`src/rtl/mpmc10_strip_seq.sv`:
```
// mpmc10_strip_seq -- multi-strip burst sequencer between the mpmc10 port
// arbiter and the DDR application interface.
//
// One granted request (read or write, 1..64 strips of STRIP_BYTES each) is
// latched in IDLE. Writes alternate one data beat and one command per strip.
// Reads issue commands back-to-back while counting returning strips. A
// one-cycle done pulse marks completion.
//
// Optional feature macro: MPMC10_STRIP_TIMEOUT_EN
//   defined   -> an 8-bit read-wait watchdog forces DONE with err=1
//   undefined -> RD_WAIT waits indefinitely, err is tied to 0
//
// Ports:
//   clk, rstn               clock, asynchronous active-low reset
//   req/req_we/req_adr/     granted request (level, sampled only in IDLE),
//   req_num_strips          strip count minus one
//   ack                     request latched (combinational in IDLE)
//   wstrip_next, strip_idx  write source advance pulse / current strip
//   rd_strip_valid/_idx     returning read strip and its index
//   app_en/cmd/addr/rdy     DDR command channel
//   app_wdf_wren/end/rdy    DDR write-data channel (one beat per strip)
//   app_rd_data_valid       DDR read-data return
//   busy, done, err         status; err is valid with done
//   dbg_state               current FSM state for observation
//
// Handshakes: a command transfers on a cycle where app_en & app_rdy, a write
// beat where app_wdf_wren & app_wdf_rdy. Once raised, app_en/app_wdf_wren and
// their payload hold until that transfer cycle.

module mpmc10_strip_seq #(
    parameter int AW          = 29,
    parameter int STRIP_BYTES = 16
) (
    input  logic          clk,
    input  logic          rstn,
    input  logic          req,
    input  logic          req_we,
    input  logic [AW-1:0] req_adr,
    input  logic [5:0]    req_num_strips,
    output logic          ack,
    output logic          wstrip_next,
    output logic [5:0]    strip_idx,
    output logic          rd_strip_valid,
    output logic [5:0]    rd_strip_idx,
    output logic          app_en,
    output logic [2:0]    app_cmd,
    output logic [AW-1:0] app_addr,
    input  logic          app_rdy,
    output logic          app_wdf_wren,
    output logic          app_wdf_end,
    input  logic          app_wdf_rdy,
    input  logic          app_rd_data_valid,
    output logic          busy,
    output logic          done,
    output logic          err,
    output logic [2:0]    dbg_state
);

    localparam int            SHIFT    = $clog2(STRIP_BYTES);
    localparam logic [AW-1:0] LOW_MASK = AW'(STRIP_BYTES - 1);

    typedef enum logic [2:0] {
        IDLE    = 3'd0,
        WR_DATA = 3'd1,
        WR_CMD  = 3'd2,
        RD_CMD  = 3'd3,
        RD_WAIT = 3'd4,
        DONE    = 3'd5
    } state_e;

    state_e        state_q, state_d;
    logic [AW-1:0] base_q, base_d;
    logic [5:0]    n_q, n_d;
    logic [5:0]    cmd_cnt_q, cmd_cnt_d;
    logic [5:0]    dat_cnt_q, dat_cnt_d;
    logic          err_q, err_d;

    logic rd_active;
    logic rd_hit;
    logic rd_last;

    // Read data only counts while a read is in flight; stray valids are ignored.
    assign rd_active = (state_q == RD_CMD) || (state_q == RD_WAIT);
    assign rd_hit    = rd_active && app_rd_data_valid;
    assign rd_last   = rd_hit && (dat_cnt_q == n_q);

`ifdef MPMC10_STRIP_TIMEOUT_EN
    logic [7:0] to_q, to_d;
    logic       to_expired;

    assign to_expired = (to_q == 8'hFF);

    always_comb begin
        to_d = to_q;
        if (app_rd_data_valid) begin
            to_d = 8'd0;
        end else if (state_q == RD_CMD && state_d == RD_WAIT) begin
            to_d = 8'd0;
        end else if (state_q == RD_WAIT) begin
            to_d = to_q + 8'd1;
        end
    end

    always_ff @(posedge clk or negedge rstn) begin
        if (!rstn) begin
            to_q <= 8'd0;
        end else begin
            to_q <= to_d;
        end
    end
`else
    logic to_expired;
    assign to_expired = 1'b0;
`endif

    always_comb begin
        state_d     = state_q;
        base_d      = base_q;
        n_d         = n_q;
        cmd_cnt_d   = cmd_cnt_q;
        dat_cnt_d   = dat_cnt_q;
        err_d       = err_q;
        ack         = 1'b0;
        wstrip_next = 1'b0;

        // Saturate at n: the data counter never runs past the last strip.
        if (rd_hit && (dat_cnt_q != n_q)) begin
            dat_cnt_d = dat_cnt_q + 6'd1;
        end

        unique case (state_q)
            IDLE: begin
                if (req) begin
                    ack       = 1'b1;
                    base_d    = req_adr & ~LOW_MASK;
                    n_d       = req_num_strips;
                    cmd_cnt_d = 6'd0;
                    dat_cnt_d = 6'd0;
                    err_d     = 1'b0;
                    state_d   = req_we ? WR_DATA : RD_CMD;
                end
            end
            WR_DATA: begin
                if (app_wdf_rdy) begin
                    wstrip_next = 1'b1;
                    state_d     = WR_CMD;
                end
            end
            WR_CMD: begin
                if (app_rdy) begin
                    if (cmd_cnt_q == n_q) begin
                        state_d = DONE;
                    end else begin
                        cmd_cnt_d = cmd_cnt_q + 6'd1;
                        state_d   = WR_DATA;
                    end
                end
            end
            RD_CMD: begin
                if (app_rdy) begin
                    if (cmd_cnt_q == n_q) begin
                        // Final data may land in the same cycle as the final command.
                        state_d = rd_last ? DONE : RD_WAIT;
                    end else begin
                        cmd_cnt_d = cmd_cnt_q + 6'd1;
                    end
                end
            end
            RD_WAIT: begin
                if (rd_last) begin
                    state_d = DONE;
                end else if (to_expired) begin
                    err_d   = 1'b1;
                    state_d = DONE;
                end
            end
            DONE: begin
                state_d = IDLE;
            end
            default: begin
                state_d = IDLE;
            end
        endcase
    end

    always_ff @(posedge clk or negedge rstn) begin
        if (!rstn) begin
            state_q   <= IDLE;
            base_q    <= '0;
            n_q       <= 6'd0;
            cmd_cnt_q <= 6'd0;
            dat_cnt_q <= 6'd0;
            err_q     <= 1'b0;
        end else begin
            state_q   <= state_d;
            base_q    <= base_d;
            n_q       <= n_d;
            cmd_cnt_q <= cmd_cnt_d;
            dat_cnt_q <= dat_cnt_d;
            err_q     <= err_d;
        end
    end

    // All command-side outputs decode registered state only, so they cannot
    // move while a transfer is stalled. Address wraps modulo 2^AW.
    assign app_en         = (state_q == WR_CMD) || (state_q == RD_CMD);
    assign app_cmd        = {2'b00, (state_q == RD_CMD)};
    assign app_addr       = base_q + (AW'(cmd_cnt_q) << SHIFT);
    assign app_wdf_wren   = (state_q == WR_DATA);
    assign app_wdf_end    = (state_q == WR_DATA);
    assign strip_idx      = cmd_cnt_q;
    assign rd_strip_valid = rd_hit;
    assign rd_strip_idx   = dat_cnt_q;
    assign busy           = (state_q != IDLE);
    assign done           = (state_q == DONE);
    assign dbg_state      = state_q;

`ifdef MPMC10_STRIP_TIMEOUT_EN
    assign err = err_q;
`else
    assign err = 1'b0;
`endif

endmodule

```
`config.mk`:
```
export PLATFORM = asap7
export DESIGN_NAME = mpmc10_strip_seq
export DESIGN_NICKNAME = d
export VERILOG_FILES = /design/src/rtl/mpmc10_strip_seq.sv
export SDC_FILE = /design/constraint.sdc
export NUM_CORES = 1
export LEC_CHECK = 0
export BUFFER_PORTS_ARGS = -buffer_cell BUFx2_ASAP7_75t_R
export CORE_ASPECT_RATIO = 1.1
export CORE_MARGIN = 1.2
export CORE_UTILIZATION = 45
export CORNER = TC
export CTS_CLUSTER_SIZE = 10
export DETAILED_ROUTE_END_ITERATION = 8
export PLACE_DENSITY = 0.78
export REMOVE_ABC_BUFFERS = 1
export SLEW_MARGIN = 20
export SYNTH_ARGS = -nofsm -noshare
export SYNTH_HDL_FRONTEND = slang
export SYNTH_SLANG_ARGS = --single-unit
```
`constraint.sdc`:
```
# times in ps, capacitances in fF
create_clock -name clk -period 371 [get_ports clk]
set_clock_uncertainty 5 [all_clocks]
set_input_delay 37.1 -clock clk [delete_from_list [all_inputs] [get_ports clk]]
set_output_delay 37.1 -clock clk [all_outputs]
set_load 1 [all_outputs]
```
==> metrics.yaml, run 1 <==
synthesis:
  syn_area_per_cell_sq_um: 0.141
  netlist.top_cell.by_area: "DFFASRHQNx1"
  synth_area_leaders: "DFFASRHQNx1 (39%), AO21x1 (7.5%), XOR2x2 (7.2%)"
  ys_seq_area_share_pct: 39.2
  synth_cell_types: 33
  synth-async-reset-ratio_pct: 100
  synthTopCellsByCount: "DFFASRHQNx1 (46), AO21x1 (38), NOR2x1 (30)"
  syn_inst: 316
  synth_area_sq_um: 44.5
  synth_warnings: 1
  ys_ff_latch: 46
  yosysTopAreaCellShare_pct: 39.2
  synth_ff_type: "DFFASRHQNx1"
  synthMostInstantiatedCell: "DFFASRHQNx1"
finish:
  antenna_cells: 0
  final_core_util_pct: 62.9
  nets: 561
  area_delta_synth_final_pct: 36.4
  drive_gt1_share_pct: 49.1
  n_fill_cell: 545
floorplanning:
  chipWidth_microns: 11.9
  die_height_microns: 12.8
  die_area_sq_um: 152
  rows: 38
  core_area_sq_um: 96.4
  initial_core_util_pct: 46.1
  pin_count: 98
worst_setup_path:
  cp_slowest_stage_delay_ps: 72
  r2r-start: "dbg_state[0]"
  cpMaxStageDelayCell: "DFFASRHQNx1"
  crit_chain: "NOR2x1 > FAx1 > MAJx2 > MAJx2 > MAJx2 > MAJx2 > OR4x1 > XOR2x2 > BUFx3"
  arrival_ps: 390
  reg2reg_to: "strip_idx[5]"
  path_class: "flop to output port"
  critical_path_buf_inv_count: 1
  cp_max_fo: 4
  path_common_cell: "MAJx2"
  cp-endpoint: "app_addr[26]"
  crit_family: "adder cells"
  cp-end-kind: "output port"
  reg2regPathDepth: 6
  worstSetupStartpoint: "strip_idx[0]"
  reg2reg_slack_ps: 44
  crit_cells: 9
  startpoint_type: "flop"
  cp.required_ps: 329
clock_tree:
  numCtsBuffers: 5
  clk_pin_slew_worst_paths_ps: 44
  clock_latency_ps: 59
  cts.sinks: 46
  ctsLongestPathBuffers: 2
  clock-root-buffer: "BUFx2"
  h-tree-depth: 2
  cts_tree: "built"
power:
  power_density_mw_per_mm2: 16200
  ir_worst_vdd_mv: 5.50
  p_total_mw: 0.984
  p_leak_nw: 45.3
placed_design:
  numPortBuffers: 86
  globalplace.congestion: 0.516
  dpl.hpwl_microns: 751
run:
  drv_cap: 0
route:
  detail_route.first_pass.iterations: 3
  routed_wl_microns: 981
  first_iter_violations: 78
  vias_per_cell: 6.08
  post_drt_wl_per_cell_microns: 1.65
  drc: 0
  vias: 3618
  ant_nets: 0
run_status:
  violations: "setup timing"
  status: "finished, violations left"
timing:
  final.min_clock_period_ps: 432
  setup_viol: 19
  fin_crit_sh_pct: 116
  worst_pin_slew_ps: 206
  drv_slew: 0
  fmax_mhz: 2310
  rsz0062_at_grt: "yes"
  setup_slack_ps: -61.2
  slew_headroom_pct: 35.7
  hold_violations: 0
  holdWs_ps: 3.23
global_route:
  grt_overflow_total: 0
  grt_pass1_wl_mm: 1.55
  grt_use_total_pct: 7.70
  grt_max_degree: 47
  grt_pass1_vias: 3453
worst_hold_path:
  hold_path.class: "input pin to flop"
-- kinds of logic after synthesis --
kind of cell / share of synthesized area (%)
AOI/OAI and AO/OA: 14.0
xor gates and xnor gates: 15.3
adders and majority gates: 2.23
buffers and inverters: 7.48
DFF: 39.2
other: 0.197
and+or+nand+nor: 21.6
-- stage by stage --
step	worst slack (ps)	instance area, sq um	TNS, ps	std cells
after floorplan	-11.7	44.6	-14.6	343
after detailed placement	-8.76	54.9	-8.76	525
after global placement	-1.44	54.9	-1.44	525
after CTS	-60.3	59.2	-639	576
after global routing	-73.8	60.6	-827	595
final	-61.2	60.6	-624	595
-- worst min-delay path by stage --
stage	start	endpoint	slack (ps)	cells past startpoint
3_3_place_gp	req_adr[11]	base_q[11]	57	2
3_5_place_dp	req_adr[24]	base_q[24]	57	2
6_report	req_adr[24]	base_q[24]	3	3
4_1_cts	req_num_strips[2]	n_q[2]	0.02	3
2_1_floorplan	rstn	base_q[10]	11	0
5_1_grt	req_adr[20]	base_q[20]	-0.05	3
-- tightest hold or removal path, stage by stage --
cell	delay, ps
BUFx2	15
BUFx2	17
AO21x1	19
-- power by group --
part / switching, mW / internal, mW / total, mW
sequential: 0.0749 / 0.222 / 0.297
clock: 0.0514 / 0.0177 / 0.0690
combinational: 0.252 / 0.366 / 0.618
total: 0.379 / 0.605 / 0.984
-- what timing repair did --
item | in CTS | in global routing
hold buffers | 30 | 13
endpoints found under the setup margin | 19 | 19
setup buffers | 13 | 7
pin swaps | 33 | 11
hold endpoints to repair | 30 | 13
cloned | 1 | 0
resized for setup | 23 | 0
-- placed cells by master, fill, tap and decap left out --
master / Yosys / final
TIEHIx1: 1 / 46
OA211x2: 4 / 4
BUFx2: 13 / 115
AO21x1: 38 / 38
MAJx2: 6 / 6
OAI21x1: 6 / 6
TIELOx1: 1 / 7
OR5x1: 5 / 5
OR4x1: 12 / 12
INVx4: 0 / 2
NAND2x1: 7 / 7
MAJx3: 0 / 1
INVx2: 4 / 6
OR2x2: 1 / 1
AND2x2: 16 / 16
XOR2x2: 20 / 20
AND4x1: 2 / 2
INVx1: 22 / 20
OR3x1: 19 / 19
AOI21x1: 3 / 3
AO221x1: 2 / 2
OAI22x1: 2 / 2
NOR2x1: 30 / 30
XNOR2x2: 19 / 19
XOR2x1: 2 / 2
INVx3: 1 / 2
OA21x2: 6 / 6
DFFASRHQNx1: 46 / 46
AOI211x1: 1 / 1
BUFx3: 8 / 57
FAx1: 1 / 1
AND3x1: 14 / 14
XNOR2x1: 1 / 1
-- flip-flops by register name, summed over array words and instances, names as in the netlist --
name	cells
n_q	6
base_q	25
dbg_state	3
strip_idx	6
rd_strip_idx	6
-- final cells by class --
type                            count  area [sq um]  share of cell area [%]
Timing Repair Buffer              167          13.0                    21.4
Inverter                           27          1.30                    2.14
Multi-Input combinational cell    218          23.8                    39.2
Clock inverter                      3         0.248                   0.409
Clock buffer                        5         0.365                   0.601
Tap cell                           76          2.22                    3.65
Sequential cell                    46          17.4                    28.8
Tie cell                           53          2.32                    3.82
-- per-layer routing --
| layer | part of all wire (%) | vias up | wire, microns | global-route usage (%) |
|---|---|---|---|---|
| M6 | 0 | 0 | 0 | 0 |
| M3 | 50 | 246 | 493 | 16.5 |
| M4 | 13 | 47 | 128 | 3.16 |
| M1 | - | 1394 | - | - |
| M5 | 3.4 | 0 | 33 | 1.92 |
| M2 | 33 | 1931 | 326 | 15.8 |
| M7 | 0 | - | 0 | 0 |
(Power assumes the default switching activity.)
==> run 2, diff against run 1 <==
--- a/config.mk
+++ b/config.mk
@@ -7,12 +7,11 @@
 export LEC_CHECK = 0
 export BUFFER_PORTS_ARGS = -buffer_cell BUFx2_ASAP7_75t_R
 export CORE_ASPECT_RATIO = 1.1
-export CORE_MARGIN = 1.2
 export CORE_UTILIZATION = 45
 export CORNER = TC
 export CTS_CLUSTER_SIZE = 10
 export DETAILED_ROUTE_END_ITERATION = 8
-export PLACE_DENSITY = 0.78
+export PLACE_DENSITY = 0.75
 export REMOVE_ABC_BUFFERS = 1
 export SLEW_MARGIN = 20
 export SYNTH_ARGS = -nofsm -noshare
==> constraint.sdc (replaced) <==
# times in ps, capacitances in fF
create_clock -name clk -period 514 [get_ports clk]
set_clock_uncertainty 5 [all_clocks]
set_input_delay 51.4 -clock clk [delete_from_list [all_inputs] [get_ports clk]]
set_output_delay 51.4 -clock clk [all_outputs]
set_load 1 [all_outputs]
==> run 2 against run 1 <==
The run now ends clean. Non-clock buffer count down 61. Via count down 9.4%. Cell area down 8.5%. Die area down 6.4%. Count of clock-buffer cells in the layout up 3. Sequential cell count unchanged. Clock power down 13%. Worst setup slack better by 81 ps. Routed wire length down 7.7%. Critical path depth unchanged. Utilization down 5.7 points. Critical path type unchanged. Largest cell class unchanged. Largest power group unchanged.
==> metrics.yaml, run 2 (synthesis gave the netlist of run 1 again) <==
clock_tree:
  cts_setup_buffers: 0  # -13
  h-tree-depth: 2  # unchanged
  clock-root-buffer: "BUFx2"
  cts_tree: "built"
  clock_latency_ps: 57  # about the same
  numCtsBuffers: 5  # unchanged
  ctsLongestPathBuffers: 2  # unchanged
  post_cts_resized: 0  # -100%
  hold_buffers: 4  # -87%
  clk_pin_slew_worst_paths_ps: 39  # -5 ps
  cts.sinks: 46  # unchanged
route:
  ant_nets: 0  # unchanged
  routed_wl_microns: 905  # -7.7%
  first_iter_violations: 90  # +15%
  wl_m2_microns: 337  # +3.4%
  post_drt_wl_per_cell_microns: 1.70  # +3.0%
  vias: 3278  # -9.4%
  detail_route.first_pass.iterations: 2  # -1
  vias_per_cell: 6.15  # +1.1%
  drc: 0  # unchanged
  m4_length_microns: 94  # -27%
  m3WireLength_microns: 436  # -12%
timing:
  fin_setup_tns_ps: 0  # +624 ps
  final.min_clock_period_ps: 494
  slew_headroom_pct: 35.8  # +0.084 points
  setup_viol: 0  # -19
  rsz0062_at_grt: "no"
  fmax_mhz: 2020
  drv_slew: 0  # unchanged
  worst_pin_slew_ps: 206  # -0.270 ps
  fin_crit_sh_pct: 96.1
  hold_violations: 0  # unchanged
power:
  ir_worst_vdd_mv: 3.24  # -41%
  cellInternalPower_mw: 0.404  # -33%
  combinationalPowerShare_pct: 55.9  # -6.9 points
  power_density_mw_per_mm2: 11900  # -27%
  seqPwrFrac_pct: 35.0  # +4.9 points
  p_leak_nw: 38.0  # -16%
  power_switching_mw: 0.257  # -32%
  p_sw_share_pct: 38.8  # +0.36 points
  clock_power_share_pct: 9.1  # +2.1 points
  p_total_mw: 0.661  # -33%
finish:
  largest-register: "base_q"
  final_common_cell: "BUFx2"
  largest_reg_flops: 25  # unchanged
  nets: 499  # -11%
  layout_common_cells: "BUFx2 (108), DFFASRHQNx1 (46), TIEHIx1 (46)"
  antenna_cells: 0  # unchanged
  drive_gt1_share_pct: 41.8  # -7.3 points
  area_delta_synth_final_pct: 24.9
floorplanning:
  core_area_sq_um: 97.0  # +0.57%
  chipWidth_microns: 11.5  # -3.4%
  initial_core_util_pct: 45.8  # -0.26 points
  pin_count: 98  # unchanged
  rows: 38  # unchanged
  die_area_sq_um: 143  # -6.4%
  die_height_microns: 12.4  # -3.1%
worst_setup_path:
  path_class: "flop to output port"
  startpoint_type: "flop"
  cp-end-kind: "output port"
  cp_max_fo: 7  # +3
  critical_path_buf_inv_count: 2  # +1
  path_common_cell: "MAJx2"
  arrival_ps: 438  # +48 ps
  crit_chain: "INVx1 > FAx1 > MAJx2 > MAJx2 > MAJx2 > MAJx2 > OR4x1 > XOR2x2 > BUFx2"
  cpMaxStageDelayCell: "DFFASRHQNx1"
  cp.required_ps: 458  # +129 ps
  reg2reg_slack_ps: 179  # +135 ps
  crit_family: "adder cells"
  cp_slowest_stage_delay_ps: 93  # +21 ps
placed_design:
  globalplace.congestion: 0.539  # +4.5%
  dpl.hpwl_microns: 704  # -6.2%
  numPortBuffers: 86  # unchanged
worst_hold_path:
  hold_path.class: "input pin to flop"
run_status:
  status: "finished, final reports clean"
run:
  drv_cap: 0  # unchanged
global_route:
  grt_max_degree: 47  # unchanged
  grt_pass1_vias: 3148  # -8.8%
  grt_use_total_pct: 7.69  # about the same
  grt_pass1_wl_mm: 1.44  # -7.2%
  grt_overflow_total: 0  # unchanged
-- run 2: through the flow --
step                      hold WS, ps  cell area [sq um]  worst slack, ps  instances  utilization [%]
after floorplan                  25.2               44.6              117        343                -
after global placement           66.5               53.5             88.5        509             55.2
after detailed placement         65.9               53.5             88.5        509             55.2
after CTS                       0.199               54.6             17.5        521             56.3
after global routing            0.106               55.5             2.85        533             57.2
final                            3.53               55.5             19.8        533             57.2
-- run 2: per-layer routing --
metal | part of all wire [%] | GRT usage [%] | up-vias
M7 | 0 | 0 | -
M6 | 0 | 0 | 0
M5 | 4.0 | 2.43 | 0
M4 | 10 | 3.49 | 40
M3 | 48 | 15.9 | 203
M2 | 37 | 15.9 | 1766
M1 | - | - | 1269
-- run 2: worst paths after layout --
path                                    from      endpoint  cells after the start
max                             strip_idx[1]  app_addr[26]                      9
min                        req_num_strips[5]        n_q[5]                      2
max reg2reg                     dbg_state[1]  strip_idx[5]                      6
min reg2reg                     dbg_state[0]  dbg_state[0]                      1
max in group asynchronous               rstn     base_q[8]                      1
min in group asynchronous               rstn    base_q[17]                      1
-- run 2: power by group through the flow --
stage	logic (mW)	clock network, mW	registers (mW)
final	0.370	0.0603	0.231
after global routing	0.388	0.0641	0.236
after CTS	0.371	0.0616	0.232
after detailed placement	0.369	0	0.235
after global placement	0.366	0	0.234
after floorplan	0.273	0	0.227
-- run 2: worst reg2reg max path: stages (launching register included) --
cell and delay, ps:
DFFASRHQNx1 91, AND3x1 55, NAND2x1 42, OR4x1 49
AO21x1 28, XNOR2x2 30, AND2x2 19
-- run 2: cell type report --
type                    instances  area (sq um)
fillers                       557          41.5
repair buffers                106          7.84
well taps                      76          2.22
flip-flops and latches         46          17.4
multi-input cells             217          23.6
clock buffers                   8         0.816
tie cells                      53          2.32
inverters                      27          1.27
